<file path="src/rtl/boot_pkg.sv">
// Shared types and constants for the boot loader: FSM state encoding and
// image-format geometry.
package boot_pkg;

  typedef enum logic [2:0] {
    StHdr,
    StLoad,
    StCsum,
    StDone,
    StErr
  } boot_state_e;

  localparam int unsigned BYTES_PER_WORD = 4;
  localparam int unsigned ADDR_STEP      = 4;

endpackage

</file>
<file path="src/rtl/boot_byte_packer.sv">
// Assembles little-endian 32-bit words from a byte stream. The completed word is
// presented combinationally with the 4th byte so the caller can act on the same edge.
module boot_byte_packer
  import boot_pkg::*;
(
  input  logic        clk_i,
  input  logic        rst_i,
  input  logic        byte_valid_i,
  input  logic [7:0]  byte_data_i,
  output logic        word_valid_o,
  output logic [31:0] word_o
);

  localparam logic [1:0] LastByte = 2'(BYTES_PER_WORD - 1);

  logic [1:0]  cnt_q;
  logic [31:0] shreg_q;

  always_ff @(posedge clk_i) begin
    if (rst_i) begin
      cnt_q   <= 2'd0;
      shreg_q <= 32'd0;
    end else if (byte_valid_i) begin
      cnt_q   <= cnt_q + 2'd1;
      shreg_q <= {byte_data_i, shreg_q[31:8]};
    end
  end

  // Newest byte is the most significant, so earlier bytes land little-endian.
  assign word_valid_o = byte_valid_i && (cnt_q == LastByte);
  assign word_o       = {byte_data_i, shreg_q[31:8]};

endmodule

</file>
<file path="src/rtl/boot_loader.sv">
// Streams a length-prefixed, checksummed program image into instruction memory
// and releases the core from reset only after the checksum matches.
module boot_loader
  import boot_pkg::*;
#(
  parameter logic [63:0] BASE_ADDR = 64'd0,
  parameter int unsigned MAX_WORDS = 1024
) (
  input  logic        CLK,
  input  logic        RST,
  input  logic [7:0]  RX_DATA,
  input  logic        RX_VALID,
  output logic        RX_READY,
  output logic [63:0] MEM_ADDR,
  output logic [31:0] MEM_DATA,
  output logic        MEM_WR,
  output logic        CORE_RST,
  output logic        DONE,
  output logic        ERR
);

  boot_state_e state_q;
  logic [31:0] idx_q;
  logic [31:0] n_q;
  logic [31:0] sum_q;
  logic [63:0] mem_addr_q;
  logic [31:0] mem_data_q;
  logic        mem_wr_q;

  logic        byte_fire;
  logic        word_valid;
  logic [31:0] word;
  logic [31:0] idx_next;

  assign byte_fire = RX_VALID && RX_READY;
  assign idx_next  = idx_q + 32'd1;

  boot_byte_packer u_packer (
    .clk_i        (CLK),
    .rst_i        (RST),
    .byte_valid_i (byte_fire),
    .byte_data_i  (RX_DATA),
    .word_valid_o (word_valid),
    .word_o       (word)
  );

  always_ff @(posedge CLK) begin
    if (RST) begin
      state_q    <= StHdr;
      idx_q      <= 32'd0;
      n_q        <= 32'd0;
      sum_q      <= 32'd0;
      mem_addr_q <= 64'd0;
      mem_data_q <= 32'd0;
      mem_wr_q   <= 1'b0;
    end else begin
      mem_wr_q <= 1'b0;
      if (word_valid) begin
        unique case (state_q)
          StHdr: begin
            n_q <= word;
            if (word > 32'(MAX_WORDS)) begin
              state_q <= StErr;
            end else if (word == 32'd0) begin
              state_q <= StCsum;
            end else begin
              state_q <= StLoad;
            end
          end
          StLoad: begin
            mem_data_q <= word;
            mem_addr_q <= BASE_ADDR + 64'(idx_q) * 64'(ADDR_STEP);
            mem_wr_q   <= 1'b1;
            idx_q      <= idx_next;
            sum_q      <= sum_q + word;
            if (idx_next == n_q) begin
              state_q <= StCsum;
            end
          end
          StCsum: begin
            state_q <= (word == sum_q) ? StDone : StErr;
          end
          default: ;
        endcase
      end
    end
  end

  assign RX_READY = (state_q == StHdr) || (state_q == StLoad) || (state_q == StCsum);
  assign CORE_RST = (state_q != StDone);
  assign DONE     = (state_q == StDone);
  assign ERR      = (state_q == StErr);
  assign MEM_ADDR = mem_addr_q;
  assign MEM_DATA = mem_data_q;
  assign MEM_WR   = mem_wr_q;

endmodule

</file>
<file path="config.mk">
export PLATFORM = ihp-sg13g2
export DESIGN_NAME = boot_loader
export DESIGN_NICKNAME = d
export VERILOG_FILES = /design/src/rtl/boot_pkg.sv /design/src/rtl/boot_byte_packer.sv /design/src/rtl/boot_loader.sv
export SDC_FILE = /design/constraint.sdc
export NUM_CORES = 1
export LEC_CHECK = 0
export ABC_AREA = 1
export ABC_CLOCK_PERIOD_IN_PS = 4200
export BUFFER_PORTS_ARGS = -buffer_cell sg13g2_buf_2
export CORE_MARGIN = 20
export CORE_UTILIZATION = 25
export DETAILED_ROUTE_END_ITERATION = 8
export SLEW_MARGIN = 20
export SYNTH_ARGS = -nofsm -noshare
export SYNTH_HDL_FRONTEND = slang
export SYNTH_SLANG_ARGS = --single-unit
</file>
<file path="constraint.sdc">
create_clock -name CLK -period 4.2 [get_ports CLK]
set_clock_uncertainty 0.1 [all_clocks]
set_input_delay 0.63 -clock CLK [delete_from_list [all_inputs] [get_ports CLK]]
set_output_delay 0.63 -clock CLK [all_outputs]
set_load 0.1 [all_outputs]
</file>
* Word-level counts from Yosys, hierarchy flattened
Cells that the tools add are included.
** Word-level totals
- Bits in registers :: 198
- Input port bits :: 11
- Output and inout port bits :: 101
** Cells by class
- $add $sub $neg :: 3
- Order comparisons :: 1
- Equal/unequal tests :: 9
- Multiplexer cells :: 6
- Bitwise operators :: 1
- Reductions and logical operators :: 11
** Operators with widths (count)
- equality test 32 bit :: 2
- adder 32 x 1 -> 32 bit (second input constant) :: 1
- adder 32 bit :: 1
- > comparator 32 x 11 -> 1 bit (second input constant) :: 1
- zero test 32 bit :: 1
- 2-to-1 mux 3 bit :: 3
- one-hot mux 3 bit (3 select lines) :: 1
- equality test 3 x 2 -> 1 bit (second input constant) :: 2
- AND reduction 2 bit :: 2
- equality test 3 x 1 -> 1 bit (second input constant) :: 1
- equality test 3 bit (second input constant) :: 1
- zero test 3 bit :: 1
- inequality test 3 x 2 -> 1 bit (second input constant) :: 1
- AND reduction 3 bit :: 1
- nonzero test 3 bit :: 1
- adder 2 x 1 -> 2 bit (second input constant) :: 1
- equality test 2 bit (second input constant) :: 1
- logical AND 1 bit :: 2
- logical OR 1 bit :: 2
- 2-to-1 mux 2 bit :: 1
- inequality test 2 bit (second input constant) :: 1
- OR reduction 2 bit :: 1
- 2-to-1 mux 1 bit :: 1
- inverter 1 bit :: 1

* Depth between registers and ports, before layout
Gate-level depths: netlist of run 1.
- Depth after elaboration :: 7
- Depth in mapped cells :: 36
- Gate-level depth less buffers :: 36

* Hierarchy
A second synthesis of run 1 with hierarchy kept.
** Unflattened totals
- Cells, all modules :: 1302
- Area total of the unflattened synthesis :: 19123.1 sq um
** By module, submodules not included
- boot_loader :: instances 1, cells each 1177, area an instance 16595.6 sq um
- boot_byte_packer :: instances 1, cells each 125, area an instance 2527.5 sq um

* Worst setup path before layout of run 1
Ideal clock, no wire load.
- Path type :: register -> register
- From :: register idx_q[0]
- To :: register state_q[2]
- Library setup time :: 120 ps
- Arrival time :: 2796 ps
- Data required time :: 3980 ps
- Setup slack :: 1184 ps
- Stages on the path, launching flop included :: 29
- Path buffers :: 1
- Clock period less this slack :: 3016 ps
- Path through :: dfrbpq_1 > buf_8 > nand3_1 > nor2_2 > nand3_1 > nor2_2 > nand2_2 > nor2_2 > nand3_1 > nor2_2 > nand2_2 > nor2_2 > nand3_1 > nor2_2 > nand3_1 > nor2_2 > nand2_2 > nor3_2 > nand3_1 > nor3_2 > nand3_1 > nand2_2 > nor2_1 > nor3_2 > nand4_1 > nand2b_2 > nand2_2 > nand2_1 > nor2b_2
** On the way
- Word-level cells in the longest chain between the ends :: 4
** RTL lines
- start, declared :: line boot_loader.sv:23 : logic [31:0] idx_q;
- start signal, assigned :: line boot_loader.sv:74 : idx_q <= idx_next;
- adder 32 x 1 -> 32 bit :: line boot_loader.sv:36 : assign idx_next = idx_q + 32'd1;
- equality test 32 bit :: line boot_loader.sv:76 : if (idx_next == n_q) begin
- inequality test 2 bit (no line)
- AND reduction 3 bit (no line)
- end signal, assigned :: line boot_loader.sv:49 : state_q <= StHdr;
- end signal, assigned :: line boot_loader.sv:77 : state_q <= StCsum;
- end signal, assigned :: line boot_loader.sv:81 : state_q <= (word == sum_q) ? StDone : StErr;
- end, declared :: line boot_loader.sv:22 : boot_state_e state_q;
Every way passes these cells.
A chain may end at the register's enable or synchronous reset.

* Worst setup path in the final report of run 1
Ends and elaborated chain as after synthesis.

==> results.toml, run 1 <==
[power]
p_int_mw = 3.650
leakagePower_nw = 3262
swShare_pct = 17.28
p_seq_share_pct = 56.6
switchingPower_mw = 0.7631
clkPwrFrac_pct = 38.7
p_per_area_nw_per_um2 = 197.8
power_frac_comb_pct = 4.7
p_total_mw = 4.416
peakVddDrop_v = 0.005748

[critical_path]
worstPathMaxFanout = 6
end_kind = "flip-flop"
worstPathRequired_ps = 4350
path_class = "reg -> reg"
crit_arrival_ps = 3920
cp-start-kind = "flip-flop"

[layout]
nets = 1648
regArea_um2 = 9308
multi_input_area_um2 = 7439
layout_common_cells = "a21oi_1 (211), inv_1 (193), dfrbpq_1 (190), tiehi (190), o21ai_1 (185)"
layout.cells.non_filler = 1637
insertedDiodeCount = 0
drive_above_1_share_pct = 8.980
area_growth_pct = 19.84
nFillCells = 4924
mostFrequentLayoutCell = "a21oi_1"

[placed_design]
port_buffers = 79
gp_congestion = 0.4958
hpwl_um = 30440
dp_cells = 1581

[routing]
dr.pass1.iters = 4
wl_per_cell_um = 23.22
detail-route-antenna-nets = 0
vias_per_cell = 5.342
finalWirelength_um = 38020
drcViolationCount = 0
vias = 8745
drt_iter0_markers = 342

[synthesis]
synthCells = 1303
synth_ff_type = "dfrbpq_1"
yosysSeqAreaShare_pct = 49.96
yosysWarnings = 1
synth_area_um2 = 18630
synthTopCellsByArea = "dfrbpq_1 (50%), a21oi_1 (10%), o21ai_1 (9.0%)"
yosys.area.top_type = "dfrbpq_1"
synth_cell_types = 29
synth_top_area_share_pct = 49.96
ys_ff_latch = 190
avgSynthCellArea_um2 = 14.30

[floorplanning]
die_y_um = 313
rows = 71
die_x_um = 313
core_um2 = 73170
start_util_pct = 25.46
die_area_um2 = 97970
ios = 112
taps = 0

[sta]
tightest_slew_ps = 460.2
rsz0062_at_grt = "no"
fin_setup_tns_ps = 0
setup_violations = 0
maxSlewHeadroom_pct = 81.65
hold_ws_ps = 194.7
maxSlewViolCount = 0
hold_viol_final = 0
period_share_pct = 89.72
fanout_violations = 1
max_freq_mhz = 265.4
final.min_clock_period_ps = 3768

[cts]
path_clk_slew_ps = 30
clk_path_buf_depth = 3
htreeDepth = 5
hold_buffers = 0
clock_latency_ps = 370
cts-root-buf = "buf_8"
numClockSinks = 190
cts_tree = "done"
cts_made_buffers = 49

[grt]
overflow = 0
grt_max_degree = 17
grt_pass1_wl_um = 58990
grt_pass1_vias = 8878
grt_antenna_before_repair = 0
gr-usage-all-layers_pct = 5.079

[outcome]
status = "finished with violations"
violations = "fanout limit"

[run]
cap_violations = 0

[hold_path]
min_path_type = "reg -> reg"
per-layer routing:
layer / wire (µm) / track usage (%)
Metal2: 20340 / 12.27
Metal3: 16960 / 8.423
Metal4: 707 / 0
Metal5: 4 / 0
registers in the layout, summed over array words and instances, names as in the netlist:
register and cells:
MEM_ADDR 32, MEM_DATA 32, MEM_WR 1, idx_q 32
n_q 32, state_q 3, sum_q 32, u_packer.cnt_q 2
u_packer.shreg_q 24
logic make-up (layout without fill, tap and decap cells):
| kind of cell | count (synthesis) | count (layout) | synth area share [%] |
|---|---|---|---|
| xor+xnor | 77 | 77 | 5.999 |
| simple gates | 332 | 332 | 14.45 |
| other cells | 2 | 222 | 0.07790 |
| buf+inv | 303 | 417 | 10.04 |
| compound gates | 399 | 399 | 19.48 |
| flops | 190 | 190 | 49.96 |
power groups by stage:
| stage | clock (mW) | combinational [mW] | sequential, mW |
|---|---|---|---|
| floorplan | 0 | 0.174 | 2.51 |
| global placement | 0 | 0.201 | 2.52 |
| detailed placement | 0 | 0.203 | 2.52 |
| CTS | 1.73 | 0.204 | 2.50 |
| global route | 1.80 | 0.232 | 2.50 |
| finish | 1.71 | 0.208 | 2.50 |
through the flow:
stage | instance area (µm²) | setup WS (ps) | util, %
floorplan | 20230 | 1184 | -
global placement | 20780 | 702.6 | 28.39
detailed placement | 20780 | 482.4 | 28.39
CTS | 22290 | 397.3 | 30.47
global route | 22330 | 19.68 | 30.51
finish | 22330 | 431.8 | 30.51
critical path: stages (launching register included):
cell      delay, ps
dfrbpq_1        250
nand3_1         180
nor2_2          130
nand3_1         200
nor2_2          120
nand2_2          80
nor2_2           90
nand3_1         170
nor2_2          110
nand2_2          80
nor2_2          100
nand3_1         150
nor2_2           90
nand3_1         180
nor2_2          120
nand2_2          90
nor3_2          160
nand3_1         170
nor3_2          190
nand3_1         170
nand2_2          70
nor2_1           50
nor3_2           80
nand4_1         230
nand2b_2         90
nand2_2          60
nand2_1          40
nor2b_2          90
worst paths after layout:
path / from / to / slack (ps) / cells after the start
worst max register to register: idx_q[0] / state_q[2] / 430 / 27
worst max-delay path: idx_q[0] / state_q[2] / 430 / 27
worst min register to register: n_q[14] / n_q[14] / 190 / 2
worst min-delay path: n_q[14] / n_q[14] / 190 / 2
cell usage after synthesis, types with 2 or more instances:
cell / n
nand2b_1: 14
nand3b_1: 2
nand4_1: 12
o21ai_1: 185
xnor2_1: 70
nor2_2: 7
nor3_1: 12
nor3_2: 3
nor2_1: 92
nand2_1: 137
and2_1: 3
a21oi_1: 211
nand2_2: 5
inv_1: 191
dfrbpq_1: 190
a21o_1: 2
xor2_1: 7
nand3_1: 30
buf_1: 109
nor4_1: 8
nor2b_1: 5
area by class of cell:
cell class                      instances  share of cell area, %
Tie cell                              222                  7.216
Clock buffer                           49                  6.737
Clock inverter                          2                0.04876
Multi-Input combinational cell        808                  33.32
Sequential cell                       190                  41.69
Inverter                              192                  4.689
Timing Repair Buffer                  174                  6.306
what timing repair did:
action	in CTS	in global routing
setup buffers	0	5
gates resized for setup	0	0
endpoints found under the setup margin	0	3
No activity file was read; power rests on OpenSTA's default activity.
==> inputs of run 2 (changes only) <==
- CELL_PAD_IN_SITES_DETAIL_PLACEMENT: not set -> 2
- CELL_PAD_IN_SITES_GLOBAL_PLACEMENT: not set -> 2
- CORE_UTILIZATION: 25 -> 38
- PLACE_DENSITY_LB_ADDON: not set -> 0.1
==> results.toml, run 2 (same netlist as run 1, synthesis figures left out) <==
[power]
p_per_area_nw_per_um2 = 199.4
peakVddDrop_v = 0.003591
p_total_mw = 4.441
leakagePower_nw = 1626

[routing]
drcViolationCount = 0
vias_per_cell = 5.419
wl_per_cell_um = 26.94
detail-route-antenna-nets = 0
routed-wl-metal4_um = 768
finalWirelength_um = 43890
dr.pass1.iters = 4
drt_iter0_markers = 412
metal2Wirelength_um = 25300
wl_metal3_um = 17810
vias = 8828

[critical_path]
worstPathMaxFanout = 6
path_class = "reg -> reg"
cp_slowest_cell = "dfrbpq_1"
crit_cells = 27
cp-start-kind = "flip-flop"
path_buf_inv = 0
crit_family = "simple AND/OR/NAND/NOR gates"
end_kind = "flip-flop"
worstPathRequired_ps = 4350
rr_worst_depth = 27
cpPeakStageDelay_ps = 240
crit_arrival_ps = 3890

[layout]
utilization_pct = 46.81
layout.cells.non_filler = 1629
nets = 1640
stdcell_area_um2 = 22270
mostFrequentLayoutCell = "a21oi_1"
insertedDiodeCount = 0
area_growth_pct = 19.51
drive_above_1_share_pct = 8.963
layout_common_cells = "a21oi_1 (211), inv_1 (193), dfrbpq_1 (190), tiehi (190), o21ai_1 (185)"
nFillCells = 3240

[sta]
period_share_pct = 89.07
setup_violations = 0
rsz0062_at_grt = "no"
maxSlewHeadroom_pct = 88.02
tightest_slew_ps = 300.3
final.min_clock_period_ps = 3741
max_freq_mhz = 267.3
fin_setup_tns_ps = 0
hold_viol_final = 0
fanout_violations = 1
maxSlewViolCount = 0

[cts]
clock_latency_ps = 370
post-cts-setup-buffer-count = 0
htreeDepth = 5
path_clk_slew_ps = 30
cts_made_buffers = 49
cts_tree = "done"
clk_path_buf_depth = 3
cts-root-buf = "buf_8"
post_cts_resized = 0
hold_buffers = 0
numClockSinks = 190

[outcome]
status = "finished with violations"
violations = "fanout limit"

[placed_design]
hpwl_um = 34400
gp_congestion = 0.4928
placed_cell_area_um2 = 20750
dp_cells = 1578
port_buffers = 79

[floorplanning]
rows = 57
die_x_um = 261.4
ios = 112
start_util_pct = 39.16
core_um2 = 47570
die_y_um = 261.4
die_area_um2 = 68350
taps = 0

[hold_path]
min_path_cells = 2
min_path_type = "reg -> reg"

[grt]
gr-usage-all-layers_pct = 8.491
overflow = 0
grt_pass1_vias = 9646
grt_pass1_wl_um = 68100
grt_antenna_before_repair = 0
grt_max_degree = 17

[run]
cap_violations = 0
==> run 2: changes by cell type in the layout (fill, tap and decap cells not counted) <==
cell   previous run  this run
buf_1            94        87
buf_2            80        79
==> run 2: final timing paths <==
check / slack, ps / from / to
setup / recovery: 460 / idx_q[0] / state_q[2]
hold / removal: 200 / n_q[0] / n_q[0]
setup reg to reg: 460 / idx_q[0] / state_q[2]
hold reg to reg: 200 / n_q[0] / n_q[0]
==> run 2: worst min-delay path, delay by kind of cell, from the launching register on <==
family / cells / cell delay (ps)
AO/OA/AOI/OAI: 1 / 50
buffers and inverters: 1 / 40
flip-flops: 1 / 180
==> run 2: layer usage <==
metal	vias to the layer above	share of wire [%]	track usage, %
Metal1	4749	-	-
Metal3	90	41	12.50
Metal2	3987	58	22.39
Metal5	-	0.039	0
Metal4	2	1.7	0.1513
==> run 2: metrics by stage <==
stage	hold WS, ps	worst slack (ps)
floorplan	175.5	1184
global placement	192.6	722.4
detailed placement	196.0	482.3
CTS	206.6	420.7
global route	216.7	42.12
finish	199.4	459.2
==> run 2: cell type report <==
type	instances	area [µm²]	area share (%)
timing repair buffer	166	1348	6.054
clock inverter	2	10.89	0.04889
clock buffer	49	1504	6.755
multi-input combinational	808	7439	33.41
inverter	192	1047	4.701
sequential	190	9308	41.80
tie	222	1611	7.235
==> run 2: report_power, final <==
group | switching [mW] | internal [mW] | total [mW]
clock | 0.588 | 1.13 | 1.72
combinational | 0.175 | 0.0406 | 0.216
sequential | 0.0254 | 2.48 | 2.50
total | 0.789 | 3.65 | 4.44
